$ cat config.mk
export PLATFORM = asap7
export DESIGN_NAME = wasm_instr_loader
export DESIGN_NICKNAME = d
export VERILOG_FILES = /design/src/rtl/wasm_instr_loader.sv
export SDC_FILE = /design/constraint.sdc
export NUM_CORES = 1
export LEC_CHECK = 0
export BUFFER_PORTS_ARGS = -buffer_cell BUFx4_ASAP7_75t_R
export CORE_ASPECT_RATIO = 1.25
export CORE_UTILIZATION = 60
export CORNER = BC
export DETAILED_ROUTE_END_ITERATION = 12
export PLACE_DENSITY = 0.83
export SETUP_SLACK_MARGIN = 40.0
export SYNTH_ARGS = -nofsm -noshare
export SYNTH_HDL_FRONTEND = slang
export SYNTH_SLANG_ARGS = --single-unit
$ cat constraint.sdc
# times in ps, capacitances in fF
create_clock -name clk -period 550 [get_ports clk]
set_input_delay 27.5 -clock clk [delete_from_list [all_inputs] [get_ports clk]]
set_output_delay 27.5 -clock clk [all_outputs]
set_load 1 [all_outputs]
$ cat src/rtl/wasm_instr_loader.sv
// rtl/wasm_instr_loader.sv - wasm byte-stream loader: preamble check, window packing, memory write port
module wasm_instr_loader #(
    parameter int WIN     = 4,
    parameter int LOG_WIN = 2,
    parameter int CAP     = 256,
    parameter int CNT_W   = 9
) (
    input  logic                 clk,
    input  logic                 rst_n,
    input  logic                 start,
    input  logic [7:0]           s_byte,
    input  logic                 s_vld,
    input  logic                 s_last,
    output logic                 s_rdy,
    output logic                 we,
    output logic [LOG_WIN-1:0]   write_pointer_shift_minusone,
    output logic [WIN*8-1:0]     wr_data,
    output logic [CNT_W-1:0]     byte_cnt,
    output logic                 load_done,
    output logic                 hdr_err,
    output logic                 ovf_err
);

    typedef enum logic [2:0] {IDLE, HDR, BODY, DONE, ERR} state_t;

    // Preamble byte i sits at [i*8 +: 8]: 00 61 73 6d 01 00 00 00
    localparam logic [63:0] PREAMBLE = 64'h0000_0001_6d73_6100;

    state_t               state, state_nxt;
    logic [WIN*8-1:0]     pack, pack_nxt;
    logic [LOG_WIN-1:0]   lane;
    logic [CNT_W-1:0]     cnt_nxt;
    logic                 accept, start_ok, hdr_bad, cap_hit, emit;

    assign lane     = byte_cnt[LOG_WIN-1:0];
    assign cnt_nxt  = byte_cnt + 1'b1;
    assign accept   = s_vld & s_rdy;
    assign start_ok = start & ((state == IDLE) | (state == DONE) | (state == ERR));
    assign cap_hit  = (cnt_nxt == CNT_W'(CAP));
    assign hdr_bad  = accept & (state == HDR) &
                      ((s_byte != PREAMBLE[{byte_cnt[2:0], 3'b000} +: 8]) | s_last);
    // A bad header byte discards the partial window instead of emitting it
    assign emit     = accept & ~hdr_bad &
                      ((lane == LOG_WIN'(WIN - 1)) | s_last | cap_hit);

    always_comb begin
        pack_nxt = pack;
        pack_nxt[{lane, 3'b000} +: 8] = s_byte;
    end

    always_ff @(posedge clk or negedge rst_n) begin
        if (!rst_n) begin
            state <= IDLE;
        end else begin
            state <= state_nxt;
        end
    end

    always_comb begin
        state_nxt = state;
        case (state)
            IDLE, DONE, ERR: if (start) state_nxt = HDR;
            HDR: begin
                if (hdr_bad) begin
                    state_nxt = ERR;
                end else if (accept && cnt_nxt == CNT_W'(8)) begin
                    state_nxt = BODY;
                end
            end
            BODY: begin
                if (accept && s_last) begin
                    state_nxt = DONE;
                end else if (accept && cap_hit) begin
                    state_nxt = ERR;
                end
            end
            default: state_nxt = IDLE;
        endcase
    end

    always_comb begin
        s_rdy = (state == HDR) | (state == BODY);
    end

    always_ff @(posedge clk or negedge rst_n) begin
        if (!rst_n) begin
            we                           <= 1'b0;
            write_pointer_shift_minusone <= '0;
            wr_data                      <= '0;
            byte_cnt                     <= '0;
            pack                         <= '0;
            load_done                    <= 1'b0;
            hdr_err                      <= 1'b0;
            ovf_err                      <= 1'b0;
        end else begin
            we <= emit;
            if (start_ok) begin
                byte_cnt  <= '0;
                pack      <= '0;
                load_done <= 1'b0;
                hdr_err   <= 1'b0;
                ovf_err   <= 1'b0;
            end else if (accept) begin
                byte_cnt <= cnt_nxt;
                if (emit) begin
                    wr_data                      <= pack_nxt;
                    write_pointer_shift_minusone <= lane;
                    pack                         <= '0;
                end else if (hdr_bad) begin
                    pack <= '0;
                end else begin
                    pack <= pack_nxt;
                end
                if (hdr_bad) begin
                    hdr_err <= 1'b1;
                end
                if (state == BODY && s_last) begin
                    load_done <= 1'b1;
                end
                if (state == BODY && cap_hit && !s_last) begin
                    ovf_err <= 1'b1;
                end
            end
        end
    end

endmodule

==> summary.txt, run 1 <==
Setup path
  • Worst setup SP type: flop
  • Critical Setup Path Class: flop to flop
  • Slowest cell on the critical path: NAND2x1
  • CP Max Fanout: 42
  • Worst EP required: 584 ps
  • CP bufs+invs: 1
  • Critical path's largest stage delay: 77 ps
  • CP arrival: around 410 ps
  • Crit end category: flop
  • Cell family with most CP delay: simple AND/OR/NAND/NOR gates
  • Crit-path cells: NAND2x2, XNOR2x2, AND4x1, AO31x2, NAND2x1, BUFx3, AO21x1

STA
  • Setup TNS: 0 ps
  • Tcrit/Tclk final: 68.4%
  • Unrepaired setup endpoints after global routing: false
  • Worst hold slack: -7.59 ps
  • Final hold violations: 7
  • Fmax: 2.66 GHz
  • Max Slew Vio Count: 0
  • Worst Clk Skew: roughly 3.4 ps
  • Slew Limit Headroom: 35.3%
  • Post-route minimum period: 376 ps
  • Worst-Margin Slew: 207 ps
  • Setup violations, final: 0

Yosys
  • Synthesized cell area: approximately 63 um^2
  • Seq/Total Area, Yosys: ~49%
  • Yosys warnings: 1
  • Yosys cell types: 33
  • Mapped Avg Cell Area: 0.138 um^2
  • Cells after synthesis: 457
  • Register bit count reported by yosys: 82

Power
  • Internal power: 0.000642 W
  • Net Sw Frac: a little under two fifths
  • Comb pwr share: 51.1%
  • Switching power: 0.000390 W
  • Leak pwr: 34.0 nW
  • IR Drop Worst-Case VDD: 0.00520 V
  • Clock share of power: between 10% and 20%
  • Part of the power in registers: 33.7%
  • PwrDens: 13800 nW/um^2

Clock tree
  • CTS Hold Bufs: 0
  • CTS tree: done
  • Clk root buf: BUFx4
  • Post-CTS Resized: 0
  • Max clock buf depth: 2
  • Clock Sinks: 82
  • # Post-CTS Setup Buffers: 0
  • CTS Buf Count: 9
  • Clock latency on the worst-skew pair: 48 ps
  • Clock Pin Slew Worst Setup and Hold Paths: ~19 ps
  • CTS H-tree depth: 3

Route
  • Vias: 4408
  • Routed Antenna Nets: 0
  • M3 routed WL: about 640 um
  • Routed vias/inst: 6.62
  • Remaining DRCs: 0
  • Max layer used: M5
  • First drt pass iteration count: 3
  • Iteration-0 DRC Markers: 106
  • Wire length per cell: 1.79 um
  • Final wirelength: 1190 um
  • M2 WL: between 300 and 400 um
  • DR WL M4: ~130 um

Finish
  • Final Util: roughly 70%
  • N_diodes: 0
  • Fin nets: 590
  • Share of layout cells above drive strength 1: 23.0%
  • FILL cells: between 500 and 600
  • Design area: about 75 um^2
  • Multi-input gate area: 25.6 um^2
  • Non-filler cells, final: between 600 and 700
  • Layout overhead on the synthesized area: 18.1%
  • Storage cell area: approximately 31 um^2

Die
  • Total core area: between 100 and 150 um^2
  • # rows: 42
  • Die Wd: 11.2 um
  • Die height: about 13 um
  • Starting Density: between 60% and 70%
  • Io pins: 61
  • Die area: 151 um^2

Global routing
  • Largest net degree at the start of global routing: 83
  • First-pass GRT wire length: 1940 um
  • GR Overflow Total: 0
  • Total GRT Usage: 10.1%
  • Vias in the first global route: 4098

Flow run
  • Total of max-cap violations: 0

Place
  • Placed cell areas: 72.6 um^2
  • PortBufs: 60
  • Gpl congestion: ~0.54
  • Inst Count DP: 650
  • Dpl hpwl: 855 um

Min path
  • HP Class: input pin to asynchronous set/reset pin

Outcome
  • Status: complete, but fails checks
  • Failing checks: negative hold slack
[routing by layer]
metal,vias up,global-route usage (%)
M7,-,0
M5,0,3.29
M3,331,21.9
M2,2359,21.3
M4,45,2.75
M1,1673,-
M6,0,0
[path summary, 6_finish.rpt]
| check | start | endpoint | slack, ps | depth (start not counted) |
|---|---|---|---|---|
| worst max-delay path | byte_cnt[0] | wr_data[28] | 174 | 7 |
| worst min-delay path | rst_n | wr_data[13] | -8 | 1 |
| worst max register to register | byte_cnt[0] | wr_data[28] | 174 | 7 |
| worst min register to register | wr_data[1] | wr_data[1] | 40 | 1 |
| max in group asynchronous | rst_n | wr_data[28] | 495 | 1 |
| min in group clk | s_byte[1] | pack[17] | 3 | 2 |
[synthesized netlist by cell type, drive strengths merged]
| cell type | number | area, um^2 |
|---|---|---|
| AND2 | 12 | 1.05 |
| AND4 | 3 | 0.306 |
| INV | 85 | 3.73 |
| OR3 | 5 | 0.452 |
| AO22 | 1 | 0.131 |
| XOR2 | 1 | 0.160 |
| AO31 | 2 | 0.467 |
| AO21 | 56 | 4.90 |
| BUF | 33 | 2.71 |
| XNOR2 | 2 | 0.321 |
| TIEHI | 1 | 0.0437 |
| OR2 | 6 | 0.525 |
| OAI22 | 2 | 0.292 |
| AOI211 | 1 | 0.175 |
| OR4 | 1 | 0.102 |
| OA211 | 1 | 0.117 |
| AOI221 | 2 | 0.408 |
| OAI21 | 4 | 0.467 |
| AND3 | 26 | 2.27 |
| NAND2 | 19 | 1.72 |
| NOR2 | 33 | 2.89 |
| OA21 | 30 | 3.06 |
| AO32 | 28 | 3.27 |
| NAND3 | 1 | 0.160 |
| DFFASRHQN | 82 | 31.1 |
| AOI21 | 17 | 1.98 |
| OR5 | 3 | 0.350 |
[stage by stage]
stage | worst slack (ps) | hold slack (ps) | total power (W)
detailed placement | 180 | 39.5 | 0.000882
CTS | 178 | 2.49 | 0.00103
floorplan | 319 | 10.6 | 0.000758
global placement | 190 | 38.9 | 0.000873
finish | 174 | -7.59 | 0.00103
global route | 163 | 0.420 | 0.00107
[layout by cell type, fill, tap and decap left out, types with 2 or more instances in the layout]
| cell type | Yosys | layout |
|---|---|---|
| AND3x1 | 26 | 26 |
| OAI21x1 | 4 | 4 |
| DFFASRHQNx1 | 82 | 82 |
| OR3x1 | 4 | 4 |
| AO32x1 | 28 | 28 |
| AO31x2 | 2 | 2 |
| OAI22x1 | 2 | 2 |
| BUFx8 | 0 | 3 |
| NOR2x1 | 33 | 33 |
| OR5x1 | 3 | 3 |
| OR2x2 | 6 | 6 |
| INVx1 | 84 | 84 |
| AND2x2 | 12 | 12 |
| AOI221x1 | 2 | 2 |
| AOI21x1 | 17 | 17 |
| XNOR2x2 | 2 | 2 |
| OA21x2 | 30 | 30 |
| NAND2x1 | 18 | 18 |
| TIEHIx1 | 1 | 82 |
| AO21x1 | 56 | 56 |
| BUFx4 | 0 | 69 |
| INVx3 | 0 | 2 |
| AND4x1 | 3 | 3 |
[layout make-up]
type / count / share of cell area, %
Clock buffer: 13 / 2.25
Clock inverter: 3 / 0.313
Inverter: 85 / 5.01
Multi-Input combinational cell: 256 / 34.3
Sequential cell: 82 / 41.7
Tap cell: 84 / 3.29
Tie cell: 82 / 4.81
Timing Repair Buffer: 61 / 8.33
[logic make-up after synthesis]
| group | count (synthesis) | share of synthesized area, % |
|---|---|---|
| DFF | 82 | 49.2 |
| other | 1 | 0.0693 |
| buffers and inverters | 118 | 10.2 |
| xor gates and xnor gates | 3 | 0.762 |
| and+or+nand+nor | 109 | 15.6 |
| AOI/OAI and AO/OA | 144 | 24.2 |
[flip-flops by register name (all words and copies together), names as in the netlist]
signal,count
we,1
write_pointer_shift_minusone,2
ovf_err,1
byte_cnt,9
hdr_err,1
load_done,1
state,3
pack,32
wr_data,32
[power groups by stage]
stage / sequential [W] / combinational, W / clock [W]
2_1_floorplan: 0.000339 / 0.000419 / 0
3_3_place_gp: 0.000352 / 0.000521 / 0
3_5_place_dp: 0.000354 / 0.000528 / 0
4_1_cts: 0.000348 / 0.000529 / 0.000157
5_1_grt: 0.000353 / 0.000553 / 0.000163
6_report: 0.000348 / 0.000528 / 0.000156
Power figures use the tool's default switching activity.
==> run 2: changes to the inputs <==
--- a/config.mk
+++ b/config.mk
@@ -5,6 +5,7 @@
 export SDC_FILE = /design/constraint.sdc
 export NUM_CORES = 1
 export LEC_CHECK = 0
+export ABC_AREA = 1
 export BUFFER_PORTS_ARGS = -buffer_cell BUFx4_ASAP7_75t_R
 export CORE_ASPECT_RATIO = 1.25
 export CORE_UTILIZATION = 60
==> constraint.sdc (replaced) <==
# times in ps, capacitances in fF
create_clock -name clk -period 350 [get_ports clk]
set_input_delay 17.5 -clock clk [delete_from_list [all_inputs] [get_ports clk]]
set_output_delay 17.5 -clock clk [all_outputs]
set_load 1 [all_outputs]
==> run 2 against run 1 <==
The flow now finishes without violations. Wire length grew 7.4%. Final area grew 15%. Count of clock-buffer cells in the layout grew 1. Hold slack gained 8.7 ps. Highest routed layer unchanged.
==> summary.txt, run 2 <==
Route
  • First drt pass iteration count: 3
  • Routed Antenna Nets: 0
  • Iteration-0 DRC Markers: 112
  • Wire length per cell: 1.63 um
  • Vias: 4886
  • Routed vias/inst: 6.22
  • Remaining DRCs: 0
  • Final wirelength: 1280 um

Yosys
  • Cells after synthesis: 552
  • Dominant cells by area after synthesis: DFFASRHQNx1 (43%), NAND2x1 (13%), OAI21x1 (12%)
  • Async SR Flop Fraction: 100%
  • Register bit count reported by yosys: roughly 80
  • Post-synthesis adder-cell area fraction: 0%
  • Mapped Avg Cell Area: approximately 0.13 um^2
  • Post-synthesis compound-gate area fraction: 19.6%
  • Synth top cells by count: NAND2x1 (109), INVx1 (93), DFFASRHQNx1 (82), OAI21x1 (75), NOR2x1 (54)
  • Yosys warnings: 1
  • Most frequent cell after synthesis: NAND2x1
  • Seq/Total Area, Yosys: between 40% and 50%
  • Largest family of logic cells by synthesized area: simple AND/OR/NAND/NOR gates
  • Simple-gate portion of the synthesized area: approximately 27%
  • Synthesized cell area: 72.8 um^2
  • Most used DFF post-synth: DFFASRHQNx1
  • Yosys cell types: 27
  • XOR/XNOR Fraction of Synth Area: 1.36%
  • Leading area contributor after synthesis: DFFASRHQNx1
  • Area share of the leading cell type in the synthesized netlist: a little over two fifths

Global routing
  • Vias in the first global route: 4700
  • Total GRT Usage: 9.66%
  • Largest net degree at the start of global routing: 83
  • GR Overflow Total: 0
  • First-pass GRT wire length: ~2100 um

Setup path
  • R2R setup slack: between 50 and 60 ps
  • Worst EP required: 384 ps
  • Critical R2R Capture: wr_data[26]
  • Slowest cell on the critical path: DFFASRHQNx1
  • Critical path's largest stage delay: 63 ps
  • Worst setup SP type: flop
  • Crit path from: byte_cnt[0]
  • CP arrival: 332 ps
  • Worst R2R Start: byte_cnt[0]
  • Crit-path cells: NOR2x1, BUFx3, AOI21x1, OAI21x1, NOR3x1, NOR2x2, NOR2x2, BUFx6f, NAND2x1, OAI21x1
  • Critical Setup Path Class: flop to flop
  • CP Max Fanout: 22
  • FF-to-FF path depth: 10
  • Crit end category: flop

Die
  • Starting Density: 61.3%
  • Total core area: 119 um^2
  • Die area: 170 um^2
  • # rows: 45
  • Io pins: 61
  • Die Wd: 11.8 um
  • Die height: 14.3 um

Clock tree
  • Clock latency on the worst-skew pair: 48 ps
  • Clock Pin Slew Worst Setup and Hold Paths: 19 ps
  • Max clock buf depth: 2
  • Clk root buf: BUFx4
  • CTS H-tree depth: 3
  • Clock Sinks: 82
  • CTS Buf Count: 9
  • CTS tree: done

STA
  • Final WS setup: 52.5 ps
  • Setup violations, final: 0
  • Final hold violations: 0
  • Worst-Margin Slew: 171 ps
  • Unrepaired setup endpoints after global routing: false
  • Max Slew Vio Count: 0
  • Post-route minimum period: 298 ps
  • Worst Clk Skew: 3.56 ps
  • Slew Limit Headroom: about 46%
  • Tcrit/Tclk final: 85.0%
  • Setup TNS: 0 ps
  • Fmax: 3.36 GHz

Min path
  • HP Class: input pin to asynchronous set/reset pin

Finish
  • Most frequent cells in the layout: NAND2x1 (109), INVx1 (93), DFFASRHQNx1 (82), TIEHIx1 (82), OAI21x1 (75)
  • N_diodes: 0
  • Most common cell after layout, fill and taps aside: NAND2x1
  • Share of layout cells above drive strength 1: 18.7%
  • Layout overhead on the synthesized area: 18.1%
  • Largest regs: pack (32), wr_data (32), byte_cnt (9)
  • Fin nets: 705

Place
  • Gpl congestion: 0.541
  • Setup WS pre-CTS: 38.4 ps
  • PortBufs: 60
  • Dpl hpwl: between 900 and 1000 um

Power
  • Leak pwr: 42.8 nW
  • PwrDens: 19000 nW/um^2
  • IR Drop Worst-Case VDD: 0.00537 V

Flow run
  • Total of max-cap violations: 0

Outcome
  • Status: complete, no violations
-- run 2: cell types whose count changed after synthesis, moves of 9 or more --
cell / previous run / this run
NAND2x1: 18 / 109
OR2x2: 6 / 17
OA21x2: 30 / 4
OAI21x1: 4 / 75
AO21x1: 56 / 38
INVx1: 84 / 93
AO32x1: 28 / 5
NOR2x1: 33 / 54
AND3x1: 26 / 2
-- run 2: repair_timing --
action                     CTS  global route
gates resized for setup      1             0
pin swaps                    0             1
cloned                       1             0
hold endpoints to repair     4             0
setup buffers                0             6
setup endpoints to repair   32            29
hold buffers                 4             0
-- run 2: worst max path at each step --
stage | end | slack, ps | cells after the start
floorplan | wr_data[12] | 114 | 10
global placement | pack[21] | 44 | 8
detailed placement | pack[21] | 38 | 8
CTS | wr_data[21] | 39 | 11
global route | wr_data[27] | 42 | 10
finish | wr_data[26] | 52 | 10
-- run 2: critical path: cells and delay by family (launching register included) --
family | cells | cell delay, ps
simple gates | 5 | 110
flops | 1 | 63
compound gates | 3 | 33
buf+inv | 2 | 64
-- run 2: metal layers --
layer	GRT usage [%]	routed length (um)
M4	2.72	119
M6	0	0
M3	21.3	705
M7	0	0
M5	3.05	42
M2	19.8	414
-- run 2: final cells by class --
| class | instances | area [um^2] |
|---|---|---|
| repair buffers | 77 | 7.73 |
| inverters | 94 | 4.14 |
| clock inverters | 1 | 0.0875 |
| flip-flops and latches | 82 | 31.1 |
| clock buffers | 14 | 1.65 |
| tie cells | 82 | 3.59 |
| fillers | 644 | 32.8 |
| well taps | 90 | 2.62 |
| multi-input cells | 346 | 35.0 |
-- run 2: through the flow --
stage	util [%]	cells	total power, W	area, um^2	hold slack, ps
after floorplan	-	633	0.00123	76.3	0.597
after global placement	69.9	760	0.00137	83.0	37.9
after detailed placement	69.9	760	0.00139	83.0	38.3
after CTS	71.9	780	0.00162	85.4	4.57
after global routing	72.4	786	0.00169	85.9	3.20
final	72.4	786	0.00163	85.9	1.10
-- run 2: where the power goes --
group | leakage [nW] | total, W | internal (W) | switching, W
clock | 1.37 | 0.000231 | 0.000115 | 0.000116
sequential | 8.61 | 0.000520 | 0.000434 | 0.0000861
combinational | 32.9 | 0.000882 | 0.000352 | 0.000530
-- run 2: cell families after synthesis --
group / Yosys count
AOI/OAI and AO/OA: 132
buffers and inverters: 124
other: 1
and+or+nand+nor: 207
DFF: 82
xor gates and xnor gates: 6
